### src/rtl/instruction_fetch.sv
// rtl/instruction_fetch.sv - instruction fetch stage over a synchronous-read instruction ROM
// Word-addressed PC with stall hold, redirect, context switch and out-of-range fault.
module instruction_fetch #(
    parameter int ADDR_WIDTH    = 32,
    parameter int DATA_WIDTH    = 32,
    parameter int ROM_SIZE      = 800,
    parameter int RESET_PC      = 200,
    parameter int SWITCH_VECTOR = 0
) (
    input  logic                  clk,
    input  logic                  rst_n,
    input  logic                  stall,
    input  logic                  redirect_valid,
    input  logic [ADDR_WIDTH-1:0] redirect_pc,
    input  logic                  ctx_switch,
    output logic [ADDR_WIDTH-1:0] rom_addr,
    input  logic [DATA_WIDTH-1:0] rom_q,
    output logic [DATA_WIDTH-1:0] instr,
    output logic [ADDR_WIDTH-1:0] instr_pc,
    output logic                  instr_valid,
    output logic [ADDR_WIDTH-1:0] saved_pc,
    output logic                  fetch_fault
);

    localparam logic [ADDR_WIDTH-1:0] ROM_LIMIT  = ADDR_WIDTH'(ROM_SIZE);
    localparam logic [ADDR_WIDTH-1:0] RESET_ADDR = ADDR_WIDTH'(RESET_PC);
    localparam logic [ADDR_WIDTH-1:0] SWITCH_PC  = ADDR_WIDTH'(SWITCH_VECTOR);

    logic [ADDR_WIDTH-1:0] pc_q, pc_d;
    logic [ADDR_WIDTH-1:0] instr_pc_q, instr_pc_d;
    logic                  instr_valid_q, instr_valid_d;
    logic [ADDR_WIDTH-1:0] saved_pc_q, saved_pc_d;
    logic                  hold;

    assign fetch_fault = (pc_q >= ROM_LIMIT);
    assign hold        = stall && instr_valid_q && !ctx_switch && !redirect_valid;

    // While holding, re-read the presented address so rom_q (and instr) stays stable.
    assign rom_addr    = hold ? instr_pc_q : pc_q;
    assign instr       = rom_q;
    assign instr_pc    = instr_pc_q;
    assign instr_valid = instr_valid_q;
    assign saved_pc    = saved_pc_q;

    always_comb begin
        pc_d          = pc_q;
        instr_pc_d    = instr_pc_q;
        instr_valid_d = instr_valid_q;
        saved_pc_d    = saved_pc_q;
        if (ctx_switch) begin
            pc_d          = SWITCH_PC;
            instr_valid_d = 1'b0;
            if (redirect_valid)
                saved_pc_d = redirect_pc;
            else if (instr_valid_q)
                saved_pc_d = instr_pc_q;
            else
                saved_pc_d = pc_q;
        end else if (redirect_valid) begin
            pc_d          = redirect_pc;
            instr_valid_d = 1'b0;
        end else if (fetch_fault) begin
            instr_valid_d = 1'b0;
        end else if (!hold) begin
            instr_pc_d    = pc_q;
            instr_valid_d = 1'b1;
            pc_d          = pc_q + 1'b1;
        end
    end

    always_ff @(posedge clk or negedge rst_n) begin
        if (!rst_n) begin
            pc_q          <= RESET_ADDR;
            instr_pc_q    <= '0;
            instr_valid_q <= 1'b0;
            saved_pc_q    <= '0;
        end else begin
            pc_q          <= pc_d;
            instr_pc_q    <= instr_pc_d;
            instr_valid_q <= instr_valid_d;
            saved_pc_q    <= saved_pc_d;
        end
    end

endmodule

### config.mk
export PLATFORM = ihp-sg13g2
export DESIGN_NAME = instruction_fetch
export DESIGN_NICKNAME = d
export VERILOG_FILES = /design/src/rtl/instruction_fetch.sv
export SDC_FILE = /design/constraint.sdc
export NUM_CORES = 1
export LEC_CHECK = 0
export ABC_AREA = 1
export BUFFER_PORTS_ARGS = -buffer_cell sg13g2_buf_2
export CAP_MARGIN = 20
export CORE_UTILIZATION = 40
export DETAILED_ROUTE_END_ITERATION = 6
export PLACE_DENSITY = 0.73
export RECOVER_POWER = 25
export SYNTH_ARGS = -nofsm -noshare
export SYNTH_HDL_FRONTEND = slang
export SYNTH_SLANG_ARGS = --single-unit
### constraint.sdc
create_clock -name clk -period 2.18 [get_ports clk]
set_input_delay 0.436 -clock clk [delete_from_list [all_inputs] [get_ports clk]]
set_output_delay 0.436 -clock clk [all_outputs]
set_load 0.02 [all_outputs]
==> flow_summary.json, run 1 <==
{
  "p_leak_nw": 781,
  "violations": "max-fanout violations",
  "ant_nets": 0,
  "ir_worst_vdd_mv": 5.21,
  "die_x_um": 189,
  "yosysTopAreaCell": "dfrbpq_1",
  "synth_top_area_share_pct": 49.9,
  "htree_num_levels": 4,
  "finalWorstPathRequiredPeriod_ps": 2010,
  "hold_slack_ps": 297,
  "drc": 0,
  "setup-violations-final": 0,
  "synth_nets": 743,
  "nWellTaps": 0,
  "clockBufferDepth": 2,
  "gr-usage-all-layers_pct": 8.21,
  "cp.arrival_ps": 2190,
  "place_hpwl_um": 17500,
  "dp_cells": 821,
  "dr.pass1.iters": 4,
  "portBuffers": 134,
  "critPathKind": "reg -> reg",
  "path_common_cell": "nor3_2",
  "die_h_um": 189,
  "stdcell_area_mm2": 0.0117,
  "power.density_mw_per_mm2": 460,
  "gr-total-overflow": 0,
  "clock_sinks": 97,
  "grt_pass1_vias": 5058,
  "maxCapViolations": 0,
  "die-area_mm2": 0.0358,
  "hold_depth": 2,
  "cts_made_buffers": 17,
  "crit_path_start_kind": "flip-flop",
  "viasPerCell": 5.77,
  "finalSetupTns_ps": 0,
  "post-route-period-util_pct": 92.0,
  "worst-path-max-fanout": 5,
  "synth_warnings": 1,
  "cp_data_required_time_ps": 2360,
  "hp-class": "reg -> reg",
  "avgSynthCellArea_um2": 14.1,
  "worstSkewPairLatency_ps": 300,
  "synth_area_leaders": "dfrbpq_1 (50%), o21ai_1 (12%), nand2_1 (7.2%)",
  "finalClockSkew_ps": 6.08,
  "slowest_delay_ps": 210,
  "final_nets": 917,
  "drtIter0Drc": 231,
  "hold_viol": 0,
  "drv_fanout": 1,
  "grt_max_degree": 17,
  "coreArea_mm2": 0.0232,
  "vias": 4967,
  "clockRootBuffer": "buf_8",
  "rows": 40,
  "grt_setup_unrepaired": "true",
  "yosysUniqueCellTypes": 23,
  "n_antenna_cell": 0,
  "synth-seq-area-share_pct": 49.9,
  "worst_path_max_delay_cell": "nor3_2",
  "fmax_mhz": 498,
  "antenna_found_initial": 0,
  "slew_headroom_pct": 87.1,
  "critPathCaptureType": "flip-flop",
  "cp_cell_sequence": "nand2_2 -> nor3_2 -> nand4_1 -> nor3_2 -> nand4_1 -> nor3_2 -> nand4_1 -> nor3_2 -> nand4_1 -> nor3_2 -> nand3_1 -> buf_1 -> nand2_1 -> o21ai_1 -> nand2_1 -> nand2_1",
  "layout_commonest_cell": "buf_2",
  "reg2reg_depth": 16,
  "stdcell_count": 861,
  "final-max-slew-violation-count": 0,
  "gp_congestion": 0.524,
  "syn_inst": 674,
  "status": "finished with violations",
  "synth-seq-cells": 97,
  "drive_above_1_share_pct": 19.5,
  "wl_per_cell_um": 25.1,
  "placedInstanceArea_mm2": 0.0108,
  "max_slew.worst_pin.slew_ps": 322,
  "cts_tree": "built",
  "area_growth_pct": 22.7,
  "synth_area_mm2": 0.00952,
  "grt_pass1_wl_um": 33300,
  "floorplan.initialDensity_pct": 41.0,
  "path_clk_slew_ps": 30,
  "drt_wl_total_um": 21600,
  "final_cell_mix": "buf_2 (139), o21ai_1 (128), inv_1 (111)",
  "io_pins": 199
}
==> power by group <==
part	internal, W	total, W	switching (W)
sequential	0.00275	0.00289	0.000139
combinational	0.000307	0.000810	0.000502
clock	0.00112	0.00167	0.000554
total	0.00417	0.00537	0.00120
==> flip-flops by register name, summed over array words and instances (netlist names) <==
register and cells:
instr_valid 1, instr_pc 32, saved_pc 32, pc_q 32
==> worst max-delay path, delay by kind of cell, from the launching register on <==
kind                   cells  cell delay (ps)
flip-flops                 1              190
AO/OA/AOI/OAI              1               60
AND/OR/NAND/NOR           14             1550
buffers and inverters      1               90
==> path summary, 6_finish.rpt <==
check / from / to / slack (ps)
setup / recovery: pc_q[0] / pc_q[30] / 170
hold / removal: saved_pc[4] / saved_pc[4] / 300
max in group asynchronous: rst_n / pc_q[6] / 1010
min in group asynchronous: rst_n / instr_pc[23] / 510
hold reg to reg: saved_pc[4] / saved_pc[4] / 300
setup reg to reg: pc_q[0] / pc_q[30] / 170
==> timing repair <==
action	CTS	global route
hold endpoints to repair	0	0
setup buffers	0	8
endpoints found under the setup margin	0	3
hold buffers	0	0
resized for setup	0	3
==> area by class of cell <==
| type | count | area (um2) |
|---|---|---|
| Fill cell | 1409 | 11500 |
| Sequential cell | 97 | 4760 |
| Multi-Input combinational cell | 403 | 3620 |
| Timing Repair Buffer | 231 | 1930 |
| Clock buffer | 17 | 749 |
| Inverter | 98 | 537 |
| Clock inverter | 15 | 81.6 |
==> stage by stage <==
step / util, % / total power [W] / setup WS, ps
2_1_floorplan: - / 0.00336 / 452
3_3_place_gp: 46.5 / 0.00372 / 279
3_5_place_dp: 46.5 / 0.00373 / 199
4_1_cts: 50.0 / 0.00542 / 173
5_1_grt: 50.3 / 0.00559 / -33.8
6_report: 50.3 / 0.00537 / 174
==> synthesized netlist by cell type (all sizes together) <==
master	count
inv	98
nand2	95
buf	76
nor2b	1
nand4	7
a21o	11
a22oi	27
nor4	5
and2	2
and3	1
a21oi	66
nor3	8
nor2	13
nand2b	5
o21ai	128
dfrbpq	97
nand3b	1
nand3	33
==> metal layers <==
| metal | routed length (um) | GRT usage (%) |
|---|---|---|
| Metal2 | 10700 | 19.0 |
| Metal4 | 670 | 0.149 |
| Metal5 | 0 | 0 |
| Metal3 | 10200 | 14.1 |
==> logic make-up after synthesis <==
family | Yosys count | share of synthesized area (%)
DFF | 97 | 49.9
AOI/OAI and AO/OA | 232 | 23.0
and+or+nand+nor | 171 | 15.0
buffers and inverters | 174 | 12.0
Power figures use the tool's default switching activity.
==> run 2: changes to the inputs <==
--- a/config.mk
+++ b/config.mk
@@ -8,6 +8,7 @@
 export ABC_AREA = 1
 export BUFFER_PORTS_ARGS = -buffer_cell sg13g2_buf_2
 export CAP_MARGIN = 20
+export CORE_ASPECT_RATIO = 1.1
 export CORE_UTILIZATION = 40
 export DETAILED_ROUTE_END_ITERATION = 6
 export PLACE_DENSITY = 0.73
==> run 2 against run 1 <==
Fmax decreased by 1.2%. Critical path type is now reg -> out. Sequential share of layout area grew 0.26 points. Total power increased by 0.42%. Clock skew is 5.3 ps higher. Design area decreased by 0.64%. Critical endpoint is now rom_addr[5]. Largest cell class unchanged. Critical path depth decreased by 10. Clock-buffer cell count unchanged. Combinational power about the same. The flow still finishes with violations (max-fanout violations). Clock power is essentially flat. Non-clock buffer count is 10 lower. Flip-flop and latch count unchanged. Die area hardly changed.
==> flow_summary.json, run 2 (synthesis results as in run 1) <==
{
  "worst-path-max-fanout": 8,
  "hold_depth": 2,
  "layout_commonest_cell": "buf_2",
  "cp.arrival_ps": 1590,
  "cts_hold_buffers": 0,
  "vias": 5105,
  "wl_metal2_um": 11000,
  "crit_family": "buffers and inverters",
  "place_hpwl_um": 17800,
  "fmax_mhz": 493,
  "slowest_delay_ps": 270,
  "routed-wl-metal4_um": 791,
  "clock_sinks": 97,
  "floorplan.initialDensity_pct": 40.9,
  "post-route-period-util_pct": 93.1,
  "cp.depth": 6,
  "max_slew.worst_pin.slew_ps": 297,
  "ir_worst_vdd_mv": 12.4,
  "finalClockSkew_ps": 11.4,
  "cts_made_buffers": 17,
  "hold_viol": 0,
  "gr-usage-all-layers_pct": 8.33,
  "grt_setup_unrepaired": "true",
  "stdcell_count": 851,
  "final_core_util_pct": 49.9,
  "crit_buf_inv": 3,
  "nWellTaps": 0,
  "p_leak_nw": 783,
  "ant_nets": 0,
  "drtIter0Drc": 321,
  "portBuffers": 134,
  "final-max-slew-violation-count": 0,
  "wl_per_cell_um": 26.3,
  "hold_start": "saved_pc[10]",
  "io_pins": 199,
  "dp_cells": 813,
  "crit_path_start_kind": "flip-flop",
  "cts_tree": "built",
  "setup.worst_path.start": "instr_valid",
  "rrSetupSlack_ps": 170,
  "power.density_mw_per_mm2": 465,
  "antenna_found_initial": 0,
  "gr-total-overflow": 0,
  "cp_data_required_time_ps": 1740,
  "multiInputGateArea_mm2": 0.00362,
  "drt_wl_total_um": 22400,
  "path_clk_slew_ps": 30,
  "drc": 0,
  "slew_headroom_pct": 88.1,
  "grt_pass1_vias": 5086,
  "grt_pass1_wl_um": 34000,
  "routed-wl-metal3_um": 10500,
  "worstSkewPairLatency_ps": 300,
  "grt_max_degree": 17,
  "final.fill_count": 1422,
  "drv_fanout": 1,
  "clockRootBuffer": "buf_8",
  "drive_above_1_share_pct": 19.6,
  "coreArea_mm2": 0.0232,
  "seqCellArea_mm2": 0.00476,
  "gp_congestion": 0.532,
  "dr.pass1.iters": 4,
  "area_growth_pct": 21.9,
  "status": "finished with violations",
  "setup-violations-final": 0,
  "finalWorstPathRequiredPeriod_ps": 2030,
  "htree_num_levels": 4,
  "viasPerCell": 6.00,
  "worst_path_max_delay_cell": "nand2b_1",
  "critPathKind": "reg -> out",
  "cp_cell_sequence": "nand2_1 -> nand2b_1 -> buf_2 -> buf_1 -> o21ai_1 -> buf_2",
  "violations": "max-fanout violations",
  "placedInstanceArea_mm2": 0.0107,
  "final_nets": 907,
  "reg2reg_depth": 15,
  "hp-class": "reg -> reg",
  "die_x_um": 182,
  "die-area_mm2": 0.0358,
  "path_common_cell": "buf_2",
  "stdcell_area_mm2": 0.0116,
  "critPathCaptureType": "output port",
  "top_layer_used": "Metal4",
  "final_cell_mix": "buf_2 (138), o21ai_1 (128), inv_1 (111)",
  "rows": 42,
  "p_total_w": 0.00539,
  "maxCapViolations": 0,
  "n_antenna_cell": 0,
  "die_h_um": 197,
  "timing.rr.start": "pc_q[0]",
  "clockBufferDepth": 2
}
run 2: worst register-to-register path, stage delays in order (launching register included):
cell	delay (ps)
dfrbpq_2	200
nand2_2	60
nor3_2	120
nand4_1	200
nor3_2	120
nand4_1	130
nor3_2	100
nand4_1	130
nor3_2	90
nand4_1	130
nor3_2	220
buf_1	120
a21oi_1	60
o21ai_1	90
nand2_1	60
o21ai_1	40
run 2: worst paths after layout:
kind	endpoint
max in group asynchronous	saved_pc[14]
min in group asynchronous	pc_q[17]
worst max-delay path	rom_addr[5]
worst max register to register	pc_q[28]
worst min-delay path	saved_pc[10]
worst min register to register	saved_pc[10]
run 2: through the flow:
step / setup TNS [ps] / hold slack, ps / setup WS, ps
after floorplan: 0 / 290 / 452
after detailed placement: 0 / 291 / 207
after global placement: 0 / 288 / 245
final: 0 / 301 / 150
after global routing: -128 / 289 / -51.9
after CTS: 0 / 295 / 115
run 2: where the power goes:
part           internal [W]  switching (W)
Sequential          0.00275       0.000145
Clock               0.00112       0.000568
Combinational      0.000306       0.000506
Total               0.00417        0.00122
run 2: layout make-up:
type                    instances  share of cell area, %
clock buffers                  17                   6.46
multi-input cells             403                   31.2
repair buffers                221                   16.0
clock inverters                15                  0.704
flip-flops and latches         97                   41.0
inverters                      98                   4.63
run 2: repair_timing:
item / 4_1_cts / 5_1_grt
setup buffers: 0 / 6
setup endpoints to repair: 0 / 3
gates resized for setup: 0 / 3
run 2: routing by layer:
metal,track usage [%],up-vias
Metal2,19.8,2345
Metal3,14.0,116
Metal4,0.0501,0
Metal1,-,2644
Metal5,0,-
